[src/rtl/md_pkg.sv]
// Shared types and constants for the multi-cycle multiply/divide sequencer.
package md_pkg;

  localparam int MD_WIDTH = 32;
  // Shift steps per operation; one extra FIX cycle follows them.
  localparam int MD_STEPS = MD_WIDTH;

  // Encoding matches the 2-bit op port: bit 1 selects divide, bit 0 selects signed.
  typedef enum logic [1:0] {
    MULTU = 2'b00,
    MULT  = 2'b01,
    DIVU  = 2'b10,
    DIV   = 2'b11
  } md_op_t;

  typedef enum logic [1:0] {
    IDLE = 2'b00,
    CALC = 2'b01,
    FIX  = 2'b10,
    DONE = 2'b11
  } md_state_t;

endpackage

[src/rtl/md_step.sv]
// One iteration of the sequencer: a shift-add multiply step or a restoring
// shift-subtract divide step, operating on unsigned magnitudes.
module md_step #(
  parameter int WIDTH = 32
) (
  input  logic             is_div,
  input  logic [WIDTH-1:0] acc,       // product high half / partial remainder
  input  logic [WIDTH-1:0] lo_w,      // multiplier bits / dividend-quotient bits
  input  logic [WIDTH-1:0] operand,   // multiplicand / divisor
  output logic [WIDTH-1:0] acc_nxt,
  output logic [WIDTH-1:0] lo_w_nxt
);

  logic [WIDTH:0] sum;
  logic [WIDTH:0] rem_sh;
  logic [WIDTH:0] diff;
  logic           fits;

  // Compute both step flavours and select by operation type.
  always_comb begin
    // NOTE: every output gets a value on every path, otherwise always_comb infers a latch.
    acc_nxt  = '0;
    lo_w_nxt = '0;

    // Multiply: conditionally add, then shift {carry,acc,lo_w} right by one.
    sum = lo_w[0] ? ({1'b0, acc} + {1'b0, operand}) : {1'b0, acc};

    // Divide: the remainder is kept one bit wider after the shift so that
    // divisors with the top bit set still compare correctly.
    rem_sh = {acc, lo_w[WIDTH-1]};
    fits   = (rem_sh >= {1'b0, operand});
    diff   = rem_sh - {1'b0, operand};

    if (is_div) begin
      if (fits) begin
        acc_nxt  = WIDTH'(diff);
        lo_w_nxt = {lo_w[WIDTH-2:0], 1'b1};
      end else begin
        acc_nxt  = WIDTH'(rem_sh);
        lo_w_nxt = {lo_w[WIDTH-2:0], 1'b0};
      end
    end else begin
      acc_nxt  = sum[WIDTH:1];
      lo_w_nxt = {sum[0], lo_w[WIDTH-1:1]};
    end
  end

endmodule

[src/rtl/mult_div_unit.sv]
// Multi-cycle MULT/MULTU/DIV/DIVU sequencer writing HI/LO. Fixed latency:
// WIDTH step cycles plus one sign-fix cycle, then a one-cycle done pulse.
module mult_div_unit
  import md_pkg::*;
#(
  parameter int WIDTH = MD_WIDTH
) (
  input  logic             clk,
  input  logic             rst_n,
  input  logic             start,
  input  logic [1:0]       op,
  input  logic [WIDTH-1:0] in_a,
  input  logic [WIDTH-1:0] in_b,
  output logic             busy,
  output logic             done,
  output logic [WIDTH-1:0] hi,
  output logic [WIDTH-1:0] lo,
  output logic             div_by_zero
);

  localparam int CNT_W = $clog2(WIDTH);

  md_state_t        state, state_nxt;
  md_op_t           op_q;
  logic             sign_a, sign_b, b_zero;
  logic [WIDTH-1:0] a_raw, acc, lo_w, operand;
  logic [CNT_W-1:0] count;
  logic [WIDTH-1:0] acc_nxt, lo_w_nxt;

  logic             accept, last_step;
  logic             neg_a_in, neg_b_in;
  logic [WIDTH-1:0] mag_a, mag_b;

  logic [2*WIDTH-1:0] prod, prod_fix;
  logic [WIDTH-1:0]   q_fix, r_fix, hi_fix, lo_fix;
  logic               dbz_fix;

  // A new request is taken in IDLE and also in DONE, giving back-to-back issue.
  assign accept    = start && (state == IDLE || state == DONE);
  assign last_step = (count == CNT_W'(WIDTH - 1));

  // Operand magnitudes: abs() for signed ops, raw bits for unsigned ops.
  always_comb begin
    neg_a_in = op[0] & in_a[WIDTH-1];
    neg_b_in = op[0] & in_b[WIDTH-1];
    mag_a    = neg_a_in ? -in_a : in_a;
    mag_b    = neg_b_in ? -in_b : in_b;
  end

  md_step #(.WIDTH(WIDTH)) u_step (
    .is_div   (op_q[1]),
    .acc      (acc),
    .lo_w     (lo_w),
    .operand  (operand),
    .acc_nxt  (acc_nxt),
    .lo_w_nxt (lo_w_nxt)
  );

  // State register.
  always_ff @(posedge clk or negedge rst_n) begin
    // NOTE: sequential state uses non-blocking assignments so every register samples pre-edge values.
    if (!rst_n) state <= IDLE;
    else        state <= state_nxt;
  end

  // Next-state logic.
  always_comb begin
    state_nxt = state;
    unique case (state)
      IDLE:    if (accept) state_nxt = CALC;
      CALC:    if (last_step) state_nxt = FIX;
      FIX:     state_nxt = DONE;
      DONE:    state_nxt = accept ? CALC : IDLE;
      default: state_nxt = IDLE;
    endcase
  end

  // Status outputs decode directly from the registered state.
  always_comb begin
    busy = (state == CALC) || (state == FIX);
    done = (state == DONE);
  end

  // Sign correction and divide-by-zero substitution, consumed in FIX.
  always_comb begin
    prod     = {acc, lo_w};
    prod_fix = (op_q == MULT && (sign_a ^ sign_b)) ? -prod : prod;
    q_fix    = (op_q == DIV && (sign_a ^ sign_b)) ? -lo_w : lo_w;
    r_fix    = (op_q == DIV && sign_a) ? -acc : acc;
    if (!op_q[1]) begin
      hi_fix  = prod_fix[2*WIDTH-1:WIDTH];
      lo_fix  = prod_fix[WIDTH-1:0];
      dbz_fix = 1'b0;
    end else if (b_zero) begin
      hi_fix  = a_raw;
      lo_fix  = '1;
      dbz_fix = 1'b1;
    end else begin
      hi_fix  = r_fix;
      lo_fix  = q_fix;
      dbz_fix = 1'b0;
    end
  end

  // Datapath: latch on accept, iterate in CALC, publish results in FIX.
  always_ff @(posedge clk or negedge rst_n) begin
    // NOTE: reset clears every working register so an aborted operation leaves nothing behind.
    if (!rst_n) begin
      op_q        <= MULTU;
      sign_a      <= 1'b0;
      sign_b      <= 1'b0;
      b_zero      <= 1'b0;
      a_raw       <= '0;
      acc         <= '0;
      lo_w        <= '0;
      operand     <= '0;
      count       <= '0;
      hi          <= '0;
      lo          <= '0;
      div_by_zero <= 1'b0;
    end else if (accept) begin
      op_q    <= md_op_t'(op);
      sign_a  <= neg_a_in;
      sign_b  <= neg_b_in;
      b_zero  <= (in_b == '0);
      a_raw   <= in_a;
      acc     <= '0;
      // Multiply shifts the multiplier through lo_w; divide shifts the dividend.
      lo_w    <= op[1] ? mag_a : mag_b;
      operand <= op[1] ? mag_b : mag_a;
      count   <= '0;
    end else if (state == CALC) begin
      acc   <= acc_nxt;
      lo_w  <= lo_w_nxt;
      count <= count + 1'b1;
    end else if (state == FIX) begin
      hi          <= hi_fix;
      lo          <= lo_fix;
      div_by_zero <= dbz_fix;
    end
  end

endmodule

[config.mk]
export PLATFORM = asap7
export DESIGN_NAME = mult_div_unit
export DESIGN_NICKNAME = d
export VERILOG_FILES = /design/src/rtl/md_pkg.sv /design/src/rtl/md_step.sv /design/src/rtl/mult_div_unit.sv
export SDC_FILE = /design/constraint.sdc
export NUM_CORES = 1
export LEC_CHECK = 0
export ABC_AREA = 1
export ABC_CLOCK_PERIOD_IN_PS = 510
export BUFFER_PORTS_ARGS = -buffer_cell BUFx4_ASAP7_75t_R
export CORE_UTILIZATION = 49
export CORNER = BC
export CTS_CLUSTER_DIAMETER = 25
export CTS_CLUSTER_SIZE = 25
export DETAILED_ROUTE_END_ITERATION = 6
export PLACE_DENSITY = 0.67
export SYNTH_ARGS = -nofsm -noshare
export SYNTH_HDL_FRONTEND = slang
export SYNTH_HIERARCHICAL = 1
export SYNTH_MINIMUM_KEEP_SIZE = 0
export SYNTH_SLANG_ARGS = --single-unit
[constraint.sdc]
# times in ps, capacitances in fF
create_clock -name clk -period 510 [get_ports clk]
set_clock_uncertainty 5 [all_clocks]
set_input_delay 127.5 -clock clk [delete_from_list [all_inputs] [get_ports clk]]
set_output_delay 127.5 -clock clk [all_outputs]
set_load 0.5 [all_outputs]
==> results of run 1 <==
cell families after synthesis:
group | after synthesis
simple gates | 1181
compound gates | 955
buf+inv | 617
flops | 205
xor+xnor | 187
fa+ha+maj | 7
other cells | 1
placed cells by master (no fill, tap or decap), types with 20 or more instances in the layout:
cell                     instances
AND3x1_ASAP7_75t_R              87
OA21x2_ASAP7_75t_R              72
DFFASRHQNx1_ASAP7_75t_R        205
NAND2x1_ASAP7_75t_R            410
TIEHIx1_ASAP7_75t_R            205
BUFx3_ASAP7_75t_R               24
NAND3x1_ASAP7_75t_R             42
AO21x1_ASAP7_75t_R             197
XOR2x2_ASAP7_75t_R             135
BUFx4_ASAP7_75t_R              135
AND2x2_ASAP7_75t_R             136
NOR2x1_ASAP7_75t_R             409
INVx1_ASAP7_75t_R              424
XNOR2x2_ASAP7_75t_R             49
AOI21x1_ASAP7_75t_R            276
AOI22x1_ASAP7_75t_R             48
NOR2x2_ASAP7_75t_R              20
OAI21x1_ASAP7_75t_R            299
AO32x1_ASAP7_75t_R              36
metal layers:
metal	vias up	track usage (%)
M1	10400	-
M2	16200	35.4
M3	2367	30.1
M4	181	4.18
M5	0	2.17
M6	0	0
M7	-	0
worst max-delay path: stages (launching register included):
cell	delay (ps)
DFFASRHQNx1_ASAP7_75t_R	71
INVx1_ASAP7_75t_R	59
XOR2x2_ASAP7_75t_R	46
NOR2x1_ASAP7_75t_R	21
AOI21x1_ASAP7_75t_R	17
INVx1_ASAP7_75t_R	10
AOI21x1_ASAP7_75t_R	13
OAI21x1_ASAP7_75t_R	13
AOI21x1_ASAP7_75t_R	49
BUFx6f_ASAP7_75t_R	33
NOR2x1_ASAP7_75t_R	16
OAI21x1_ASAP7_75t_R	11
AO32x1_ASAP7_75t_R	19
worst paths after layout:
check                                           to  slack (ps)
min reg2reg                     lo[12]$_DFFE_PN0P_          35
min                             lo[12]$_DFFE_PN0P_          35
max                             acc[4]$_DFFE_PN0P_          79
max reg2reg                     acc[4]$_DFFE_PN0P_          79
min in group asynchronous  div_by_zero$_DFFE_PN0P_          74
max in group asynchronous  operand[17]$_DFFE_PN0P_         294
flip-flops by register name (all words and copies together) (netlist names):
name,count
sign_b,1
div_by_zero,1
count,5
state,2
acc,32
b_zero,1
a_raw,32
hi,32
sign_a,1
operand,32
lo,32
op_q,2
lo_w,32
area by class of cell:
cell class	count	area (um2)
Fill cell	4067	347
Multi-Input combinational cell	2330	249
Sequential cell	205	77.7
Inverter	442	19.6
Timing Repair Buffer	168	17.2
Tie cell	205	8.97
Tap cell	251	7.32
Clock buffer	12	3.41
Clock inverter	2	0.816
power by group through the flow:
stage | sequential [mW] | combinational (mW) | clock [mW]
floorplan | 1.22 | 5.94 | 0
global placement | 1.37 | 6.59 | 0
detailed placement | 1.38 | 6.63 | 0
CTS | 1.36 | 6.64 | 0.426
global route | 1.38 | 6.93 | 0.442
finish | 1.37 | 6.71 | 0.427
==> summary.log, run 1 <==
INFO  outcome        run_status=finished, final reports clean
INFO  die            floorplan.die.width=29.1um
INFO  setup_path     crit_path_required_time=552ps
INFO  cts            cts_buffer_depth=3
INFO  power_and_ir_drop internal-power=3.90mW
INFO  min_path       holdCritStartpoint=lo[12]$_DFFE_PN0P_
INFO  power_and_ir_drop power.net_switching=4.61mW
INFO  finish         layout-drive-gt1-share=19.5%
INFO  sta            rsz0062_at_grt=no
INFO  place          preCtsSetupSlack=97.6ps
INFO  sta            hold_viol_final=0
INFO  place          gpl.final_weighted_congestion=0.704
INFO  die            coreArea=730um2
INFO  cts            cts_tree=done
INFO  routing        route.detailed.wl_per_inst=2.99um
INFO  routing        route.m3.wl=5240um
INFO  routing        drt_wl_total=10800um
INFO  sta            tightest_slew=207ps
INFO  setup_path     crit-reg2reg-launch=acc[27]$_DFFE_PN0P_
INFO  die            floorplan.die.height=29.1um
INFO  cts            cts-htree-levels=1
INFO  synthesis      synth_compound_area_share=29.7%
INFO  setup_path     crit_start=acc[27]$_DFFE_PN0P_
INFO  global_routing largest_net_degree_at_the_start_of_global_routing=93
INFO  setup_path     timing.critical_path.arrival=473ps
INFO  setup_path     crit_path_end_kind=flip-flop
INFO  sta            layout_min_cycle_time=431ps
INFO  routing        m4WireLength=1510um
INFO  cts            clk-insertion-delay-late=66ps
INFO  global_routing groute.usage.overall=14.8%
INFO  place          detailedPlacementHpwl=8950um
INFO  power_and_ir_drop power_frac_comb=78.9%
INFO  cts            ctsRootBufferMaster=BUFx8_ASAP7_75t_R
INFO  routing        drtIter0Drc=691
INFO  min_path       worstHoldPathType=reg -> reg
INFO  die            num_io_pins=136
INFO  synthesis      async_reset_ff_share=100%
INFO  finish         num-nets-final=3435
INFO  run            drv_cap=0
INFO  sta            totalNegativeSetupSlack=0ps
INFO  global_routing grt_overflow_total=0
INFO  synthesis      synth_xor_xnor_area_share=8.33%
INFO  finish         number_of_standard_cells_in_the_layout_taps_in_and_fillers_out=3615
INFO  place          post-place-cells=3601
INFO  cts            post_cts_setup_buffers=0
INFO  routing        top_layer_used=M5
INFO  power_and_ir_drop totalPowerFinal=8.51mW
INFO  setup_path     reg2reg_depth=12
INFO  setup_path     setup.worst_path.class=reg -> reg
INFO  routing        routed-via-count=29100
INFO  synthesis      yosys.cell_count.top_type=INVx1_ASAP7_75t_R
INFO  sta            worst_hold_slack_after_final_layout=34.8ps
INFO  cts            clk_pin_slew=15ps
INFO  die            die-area=848um2
INFO  synthesis      post_synthesis_simple_gate_area_fraction=30.6%
INFO  synthesis      seq_area_frac_synth=21.6%
INFO  cts            cts.sinks=205
INFO  min_path       hold_path_depth=1
INFO  synthesis      syn_std_cell_area=361um2
INFO  sta            slew-limit-headroom=35.4%
INFO  power_and_ir_drop share_seq_of_total_power=16.1%
INFO  finish         design_area=384um2
INFO  synthesis      post_synth_num_cell_types=43
INFO  synthesis      synth_seq_cells=205
INFO  synthesis      synth.cells.most_frequent=INVx1_ASAP7_75t_R, NAND2x1_ASAP7_75t_R, NOR2x1_ASAP7_75t_R
INFO  power_and_ir_drop power.clock.fraction=5.0%
INFO  sta            max_slew_violation_count=0
INFO  power_and_ir_drop netSwitchingFraction=54.1%
INFO  synthesis      synthFlopType=DFFASRHQNx1_ASAP7_75t_R
INFO  synthesis      synth_fa_ha_area_share=0.295%
INFO  synthesis      synth_comb_area_leader=simple AND/OR/NAND/NOR gates
INFO  routing        detail_route.wirelength.m2=3800um
INFO  synthesis      syn_avg_cell_area=0.114um2
INFO  sta            setup_violations=0
INFO  power_and_ir_drop cellPowerDensity=22200nW/um2
INFO  routing        detail_route.first_pass.iterations=5
INFO  synthesis      post-synth-top-area-cell=DFFASRHQNx1_ASAP7_75t_R
INFO  finish         final_core_util=52.5%
INFO  global_routing first_pass_grt_wire_length=15500um
INFO  global_routing first_global_vias=25000
INFO  sta            maxClockFrequency=2320MHz
INFO  place          numPortBuffers=135
INFO  routing        remaining_drc_errors=0
INFO  sta            min_period_over_period=84.5%
INFO  synthesis      synth_top_cell_area_share=21.6%
INFO  die            core.rowCount=100
INFO  synthesis      postSynthCellCount=3153
INFO  sta            setup_ws=78.9ps
INFO  cts            post_cts_resized=0
INFO  synthesis      number_of_warning_messages_in_the_yosys_log=33
INFO  power_and_ir_drop max-vdd-ir-drop=7.95mV
INFO  die            initial_core_util=49.4%
INFO  finish         area.growth.synth_to_final=6.38%
INFO  power_and_ir_drop cellLeakagePower=213nW
INFO  cts            ctsHoldBuffers=0
INFO  finish         antennaDiodeCount=0
INFO  cts            cts_made_buffers=12
INFO  setup_path     cp-start-kind=flip-flop
INFO  synthesis      synth.area.top_cells=DFFASRHQNx1_ASAP7_75t_R, NAND2x1_ASAP7_75t_R, NOR2x1_ASAP7_75t_R
INFO  place          detailed_place.area=379um2
INFO  routing        vias_per_cell=8.06
INFO  setup_path     largest_fanout_on_the_critical_path=21
INFO  routing        antenna_violating_nets_post_route=0
(Power assumes the default switching activity.)
==> run 2: changes to the inputs <==
--- a/config.mk
+++ b/config.mk
@@ -6,7 +6,7 @@
 export NUM_CORES = 1
 export LEC_CHECK = 0
 export ABC_AREA = 1
-export ABC_CLOCK_PERIOD_IN_PS = 510
+export ABC_CLOCK_PERIOD_IN_PS = 450
 export BUFFER_PORTS_ARGS = -buffer_cell BUFx4_ASAP7_75t_R
 export CORE_UTILIZATION = 49
 export CORNER = BC
==> constraint.sdc (replaced) <==
# times in ps, capacitances in fF
create_clock -name clk -period 450 [get_ports clk]
set_clock_uncertainty 5 [all_clocks]
set_input_delay 112.5 -clock clk [delete_from_list [all_inputs] [get_ports clk]]
set_output_delay 112.5 -clock clk [all_outputs]
set_load 0.5 [all_outputs]
==> run 2 against run 1 <==
  * Maximum frequency up 10%
  * Critical path type unchanged
  * Critical endpoint is now acc[6]$_DFFE_PN0P_
  * Worst hold slack about the same
  * Highest routed layer is now M6
  * Count of clock-buffer cells in the layout unchanged
  * Combinational power up 13%
==> summary.log, run 2 (synthesis results as in run 1) <==
INFO  outcome        run_status=finished, final reports clean
INFO  setup_path     r2r-end=acc[6]$_DFFE_PN0P_
INFO  sta            setup_violations=0 [unchanged]
INFO  place          detailedPlacementHpwl=9080um [+1.5%]
INFO  setup_path     setup.reg_to_reg.worst_slack=59ps [-20 ps]
INFO  routing        remaining_drc_errors=0 [unchanged]
INFO  routing        routed-via-count=29500 [+1.1%]
INFO  cts            cts_tree=done
INFO  sta            slew-limit-headroom=41.2% [+5.8 points]
INFO  min_path       worstHoldPathType=reg -> reg
INFO  setup_path     cpLargestDelayFamily=simple AND/OR/NAND/NOR gates
INFO  cts            cts-htree-levels=1 [unchanged]
INFO  finish         layout-drive-gt1-share=20.0% [+0.45 points]
INFO  min_path       hold_path_depth=1 [unchanged]
INFO  setup_path     timing.critical_path.arrival=434ps [-38 ps]
INFO  place          numPortBuffers=135 [unchanged]
INFO  sta            totalNegativeSetupSlack=0ps [unchanged]
INFO  finish         num-fill-cells=4005 [-1.5%]
INFO  cts            cts_made_buffers=12 [unchanged]
INFO  die            num_io_pins=136 [unchanged]
INFO  finish         final_core_util=52.7% [+0.20 points]
INFO  cts            post_cts_resized=0 [unchanged]
INFO  setup_path     largest_fanout_on_the_critical_path=32 [+52%]
INFO  setup_path     critical_path.n_buffers_inverters=3 [unchanged]
INFO  finish         antennaDiodeCount=0 [unchanged]
INFO  power_and_ir_drop totalPowerFinal=9.66mW [+14%]
INFO  routing        vias_per_cell=8.11 [+0.53%]
INFO  sta            max_slew_violation_count=0 [unchanged]
INFO  finish         mostFrequentLayoutCells=INVx1_ASAP7_75t_R, NAND2x1_ASAP7_75t_R, NOR2x1_ASAP7_75t_R
INFO  finish         area.growth.synth_to_final=6.79%
INFO  min_path       holdCritStartpoint=lo[20]$_DFFE_PN0P_
INFO  finish         layout_commonest_cell=INVx1_ASAP7_75t_R
INFO  run            drv_cap=0 [unchanged]
INFO  place          gpl.final_weighted_congestion=0.673 [-4.3%]
INFO  cts            clk_pin_slew=21ps [+5 ps]
INFO  sta            layout_min_cycle_time=391ps [-40.4 ps]
INFO  die            core.rowCount=100 [unchanged]
INFO  sta            hold_viol_final=0 [unchanged]
INFO  die            floorplan.die.height=29.1um [unchanged]
INFO  setup_path     crit_path_end_kind=flip-flop
INFO  cts            cts_buffer_depth=3 [unchanged]
INFO  setup_path     timing.critical_path.cells=INVx1, XOR2x2, NOR2x2, NAND2x2, NOR2x2, NAND2x2, INVx1, NAND2x1, NAND2x1, AOI21x1, BUFx3, NOR2x1, OAI21x1, AO32x1
INFO  power_and_ir_drop max-vdd-ir-drop=8.42mV [+5.9%]
INFO  setup_path     cp-start-kind=flip-flop
INFO  global_routing largest_net_degree_at_the_start_of_global_routing=63 [-32%]
INFO  finish         number_of_standard_cells_in_the_layout_taps_in_and_fillers_out=3634 [+0.53%]
INFO  routing        antenna_violating_nets_post_route=0 [unchanged]
INFO  power_and_ir_drop cellLeakagePower=214nW [+0.45%]
INFO  setup_path     cpMaxStageDelayCell=DFFASRHQNx1_ASAP7_75t_R
INFO  finish         num-nets-final=3454 [+0.55%]
INFO  sta            maxClockFrequency=2560MHz [+10%]
INFO  setup_path     reg2reg_depth=14 [+2]
INFO  cts            post_cts_setup_buffers=0 [unchanged]
INFO  routing        route.detailed.wl_per_inst=3.01um [+0.67%]
INFO  die            die-area=848um2 [unchanged]
INFO  min_path       holdPathEnd=lo[20]$_DFFE_PN0P_
INFO  place          detailed_place.area=381um2 [+0.39%]
INFO  routing        drt_wl_total=10900um [+1.2%]
INFO  cts            cts.sinks=205 [unchanged]
INFO  cts            ctsHoldBuffers=0 [unchanged]
INFO  power_and_ir_drop cellPowerDensity=25100nW/um2 [+13%]
INFO  die            coreArea=730um2 [unchanged]
INFO  global_routing first_pass_grt_wire_length=15600um [+0.94%]
INFO  die            floorplan.die.width=29.1um [unchanged]
INFO  global_routing groute.usage.overall=14.9% [+0.15 points]
INFO  sta            min_period_over_period=86.8% [+2.3 points]
INFO  setup_path     setup.worst_path.class=reg -> reg
INFO  finish         design_area=385um2 [+0.39%]
INFO  routing        drtIter0Drc=667 [-3.5%]
INFO  setup_path     cp_slowest_stage_delay=67ps [-4 ps]
INFO  setup_path     crit_path_required_time=494ps [-58 ps]
INFO  global_routing first_global_vias=25300 [+1.3%]
INFO  cts            ctsRootBufferMaster=BUFx8_ASAP7_75t_R
INFO  routing        detail_route.first_pass.iterations=4 [-1]
INFO  sta            rsz0062_at_grt=no
INFO  place          post-place-cells=3620 [+0.53%]
INFO  die            initial_core_util=49.4% [unchanged]
INFO  global_routing grt_overflow_total=0 [unchanged]
INFO  cts            clk-insertion-delay-late=67ps [about the same]
INFO  setup_path     crit-reg2reg-launch=acc[17]$_DFFE_PN0P_
INFO  sta            tightest_slew=188ps [-18.6 ps]
## run 2: cell types whose count changed in the layout (fill, tap and decap cells not counted)
cell | previous run | this run
BUFx3_ASAP7_75t_R | 24 | 46
BUFx6f_ASAP7_75t_R | 9 | 6
## run 2: worst max path at each step
stage / endpoint / startpoint / slack, ps / depth (start not counted)
3_3_place_gp: acc[3]$_DFFE_PN0P_ / acc[17]$_DFFE_PN0P_ / 77 / 13
5_1_grt: acc[6]$_DFFE_PN0P_ / acc[17]$_DFFE_PN0P_ / 50 / 13
4_1_cts: acc[6]$_DFFE_PN0P_ / acc[17]$_DFFE_PN0P_ / 65 / 13
6_report: acc[6]$_DFFE_PN0P_ / acc[17]$_DFFE_PN0P_ / 59 / 14
2_1_floorplan: lo_w[0]$_DFFE_PN0P_ / acc[15]$_DFFE_PN0P_ / 127 / 14
3_5_place_dp: acc[6]$_DFFE_PN0P_ / acc[17]$_DFFE_PN0P_ / 70 / 13
## run 2: area by class of cell
| class | count | area, um2 | share of cell area (%) |
|---|---|---|---|
| Clock buffer | 12 | 3.41 | 0.886 |
| Clock inverter | 2 | 0.816 | 0.212 |
| Inverter | 442 | 19.6 | 5.10 |
| Multi-Input combinational cell | 2330 | 249 | 64.5 |
| Sequential cell | 205 | 77.7 | 20.2 |
| Tap cell | 251 | 7.32 | 1.90 |
| Tie cell | 205 | 8.97 | 2.33 |
| Timing Repair Buffer | 187 | 18.7 | 4.85 |
## run 2: power by group
| group | total [mW] | switching, mW | internal, mW |
|---|---|---|---|
| sequential | 1.57 | 0.432 | 1.14 |
| clock | 0.483 | 0.260 | 0.223 |
| combinational | 7.61 | 4.54 | 3.07 |
| total | 9.66 | 5.23 | 4.43 |
## run 2: worst reg2reg max path, stage by stage, from the launching register on
cell	delay [ps]
DFFASRHQNx1_ASAP7_75t_R	67
INVx1_ASAP7_75t_R	44
XOR2x2_ASAP7_75t_R	45
NOR2x2_ASAP7_75t_R	16
NAND2x2_ASAP7_75t_R	16
NOR2x2_ASAP7_75t_R	13
NAND2x2_ASAP7_75t_R	13
INVx1_ASAP7_75t_R	8
NAND2x1_ASAP7_75t_R	10
NAND2x1_ASAP7_75t_R	12
AOI21x1_ASAP7_75t_R	11
BUFx3_ASAP7_75t_R	43
NOR2x1_ASAP7_75t_R	40
OAI21x1_ASAP7_75t_R	14
AO32x1_ASAP7_75t_R	19
## run 2: metrics by stage
| step | worst slack, ps | hold slack, ps |
|---|---|---|
| floorplan | 127 | 33.3 |
| global placement | 77.2 | 34.4 |
| detailed placement | 70.1 | 34.4 |
| CTS | 65.2 | 34.9 |
| global route | 49.6 | 35.2 |
| finish | 59.3 | 34.8 |
## run 2: metal layers
layer	global-route usage, %	wire [um]	up-vias
M1	-	-	10400
M2	34.6	3740	16300
M3	30.1	5230	2502
M4	5.35	1640	202
M5	2.86	330	6
M6	0	2	0
M7	0	0	-
==> run 3: changes to the inputs <==
--- a/config.mk
+++ b/config.mk
@@ -6,14 +6,14 @@
 export NUM_CORES = 1
 export LEC_CHECK = 0
 export ABC_AREA = 1
-export ABC_CLOCK_PERIOD_IN_PS = 450
+export ABC_CLOCK_PERIOD_IN_PS = 330
 export BUFFER_PORTS_ARGS = -buffer_cell BUFx4_ASAP7_75t_R
 export CORE_UTILIZATION = 49
 export CORNER = BC
 export CTS_CLUSTER_DIAMETER = 25
 export CTS_CLUSTER_SIZE = 25
 export DETAILED_ROUTE_END_ITERATION = 6
-export PLACE_DENSITY = 0.67
+export PLACE_DENSITY = 0.7
 export SYNTH_ARGS = -nofsm -noshare
 export SYNTH_HDL_FRONTEND = slang
 export SYNTH_HIERARCHICAL = 1
==> constraint.sdc (replaced) <==
# times in ps, capacitances in fF
create_clock -name clk -period 330 [get_ports clk]
set_clock_uncertainty 5 [all_clocks]
set_input_delay 82.5 -clock clk [delete_from_list [all_inputs] [get_ports clk]]
set_output_delay 82.5 -clock clk [all_outputs]
set_load 0.5 [all_outputs]
==> run 3 against run 2 <==
  * Die area is the same
  * Critical path depth is the same
  * Setup slack lost 52 ps
  * Utilization grew 1.1 points
  * Power grew 39%
  * Critical path type unchanged
  * Largest power group unchanged
==> summary.log, run 3 (synthesis results as in run 1) <==
INFO  setup_path     largest_fanout_on_the_critical_path=23 [-28%]
INFO  routing        detail_route.first_pass.iterations=6 [+2]
INFO  routing        antenna_violating_nets_post_route=0 [unchanged]
INFO  setup_path     cpLargestDelayFamily=simple AND/OR/NAND/NOR gates
INFO  cts            post_cts_setup_buffers=0 [unchanged]
INFO  power_and_ir_drop max-vdd-ir-drop=11.4mV [+36%]
INFO  outcome        run_status=finished, final reports clean
INFO  cts            cts_buffer_depth=3 [unchanged]
INFO  sta            totalNegativeSetupSlack=0ps [unchanged]
INFO  finish         final_core_util=53.8% [+1.1 points]
INFO  cts            cts.sinks=205 [unchanged]
INFO  sta            setup_violations=0 [unchanged]
INFO  cts            cts-htree-levels=1 [unchanged]
INFO  setup_path     cp_slowest_stage_delay=46ps [-21 ps]
INFO  cts            post_cts_resized=0 [unchanged]
INFO  finish         num-nets-final=3543 [+2.6%]
INFO  global_routing largest_net_degree_at_the_start_of_global_routing=63 [unchanged]
INFO  global_routing first_pass_grt_wire_length=15200um [-2.6%]
INFO  place          detailedPlacementHpwl=8910um [-1.8%]
INFO  die            floorplan.die.width=29.1um [unchanged]
INFO  global_routing grt_overflow_total=0 [unchanged]
INFO  cts            cts_made_buffers=12 [unchanged]
INFO  power_and_ir_drop cellPowerDensity=34100nW/um2 [+36%]
INFO  setup_path     critical_path.n_buffers_inverters=3 [unchanged]
INFO  setup_path     cpMaxStageDelayCell=DFFASRHQNx1_ASAP7_75t_R
INFO  setup_path     cp-start-kind=flip-flop
INFO  cts            clk_pin_slew=25ps [+4 ps]
INFO  power_and_ir_drop cellLeakagePower=220nW [+3.2%]
INFO  place          numPortBuffers=135 [unchanged]
INFO  place          gpl.final_weighted_congestion=0.701 [+4.1%]
INFO  die            num_io_pins=136 [unchanged]
INFO  setup_path     setup.worst_path.class=reg -> reg
INFO  die            core.rowCount=100 [unchanged]
INFO  die            floorplan.die.height=29.1um [unchanged]
INFO  routing        vias_per_cell=7.88 [-2.8%]
INFO  setup_path     timing.critical_path.arrival=367ps [-67 ps]
INFO  routing        drtIter0Drc=556 [-17%]
INFO  sta            min_period_over_period=97.9% [+11 points]
INFO  die            initial_core_util=49.4% [unchanged]
INFO  finish         layout-drive-gt1-share=22.0% [+2.1 points]
INFO  die            coreArea=730um2 [unchanged]
INFO  min_path       worstHoldPathType=in -> async
INFO  cts            ctsHoldBuffers=0 [unchanged]
INFO  cts            ctsRootBufferMaster=BUFx8_ASAP7_75t_R
INFO  finish         mostFrequentLayoutCells=INVx1_ASAP7_75t_R, NAND2x1_ASAP7_75t_R, NOR2x1_ASAP7_75t_R
INFO  sta            maxClockFrequency=3100MHz [+21%]
INFO  cts            cts_tree=done
INFO  setup_path     crit-reg2reg-launch=acc[23]$_DFFE_PN0P_
INFO  sta            tightest_slew=177ps [-11.2 ps]
INFO  finish         area.growth.synth_to_final=8.98%
INFO  global_routing first_global_vias=24700 [-2.6%]
INFO  global_routing groute.usage.overall=14.6% [-0.36 points]
INFO  finish         antennaDiodeCount=0 [unchanged]
INFO  sta            hold_viol_final=0 [unchanged]
INFO  sta            rsz0062_at_grt=no
INFO  cts            clk-insertion-delay-late=67ps [about the same]
INFO  setup_path     crit_path_end_kind=flip-flop
INFO  run            drv_cap=0 [unchanged]
INFO  routing        routed-via-count=29300 [-0.41%]
INFO  routing        route.detailed.wl_per_inst=2.85um [-5.1%]
INFO  sta            layout_min_cycle_time=323ps [-67.8 ps]
INFO  finish         layout_commonest_cell=INVx1_ASAP7_75t_R
INFO  routing        remaining_drc_errors=0 [unchanged]
INFO  setup_path     timing.critical_path.cells=INVx1, XOR2x2, NOR2x2, NAND2x2, NOR2x2, NAND2x2, INVx1, NAND2x1, NAND2x1, AOI21x1, BUFx6f, NOR2x1, OAI21x1, AO32x1
INFO  die            die-area=848um2 [unchanged]
INFO  setup_path     crit_start=acc[23]$_DFFE_PN0P_
INFO  sta            slew-limit-headroom=44.7% [+3.5 points]
INFO  sta            max_slew_violation_count=0 [unchanged]
INFO  routing        drt_wl_total=10600um [-2.8%]
INFO  setup_path     crit_path_required_time=374ps [-119 ps]
## run 3: cell types whose count changed in the layout (fill, tap and decap cells not counted), sizes merged
cell and delta:
CKINVDC -1, BUF +90
## run 3: stage by stage
stage               hold WS [ps]  cells  cell area, um2  setup slack (ps)  power [mW]
floorplan                   33.3   3357             370              7.46        11.1
global placement            34.4   3709             389              27.2        12.6
detailed placement          34.3   3709             389              25.5        12.6
global route                18.4   3723             393            0.0869        13.8
CTS                         20.1   3723             393              17.2        13.3
finish                      19.9   3723             393              7.09        13.4
## run 3: worst paths after layout
kind | endpoint | slack [ps] | cells past startpoint
hold reg to reg | lo[20]$_DFFE_PN0P_ | 35 | 1
setup reg to reg | acc[8]$_DFFE_PN0P_ | 7 | 14
max in group asynchronous | acc[11]$_DFFE_PN0P_ | 201 | 2
setup / recovery | acc[8]$_DFFE_PN0P_ | 7 | 14
min in group clk | lo[20]$_DFFE_PN0P_ | 35 | 1
hold / removal | lo[21]$_DFFE_PN0P_ | 20 | 1
## run 3: metal layers
layer | routed length, um | GRT usage, % | share of wire, %
M2 | 3840 | 35.9 | 36
M3 | 5010 | 28.7 | 47
M4 | 1530 | 4.50 | 14
M5 | 237 | 2.05 | 2.2
M6 | 5 | 0 | 0.047
M7 | 0 | 0 | 0
## run 3: cell type report
type,instances,area (um2)
well taps,251,7.32
multi-input cells,2330,249
tie cells,205,8.97
fillers,4263,337
clock inverters,1,0.437
clock buffers,13,3.73
repair buffers,276,26.6
inverters,442,19.6
flip-flops and latches,205,77.7
## run 3: power breakdown
part	total (mW)	leakage, nW	internal (mW)	switching (mW)
Combinational	10.8	194	4.39	6.38
Clock	0.678	3.99	0.325	0.352
Sequential	1.96	22.8	1.55	0.406
Total	13.4	220	6.27	7.14
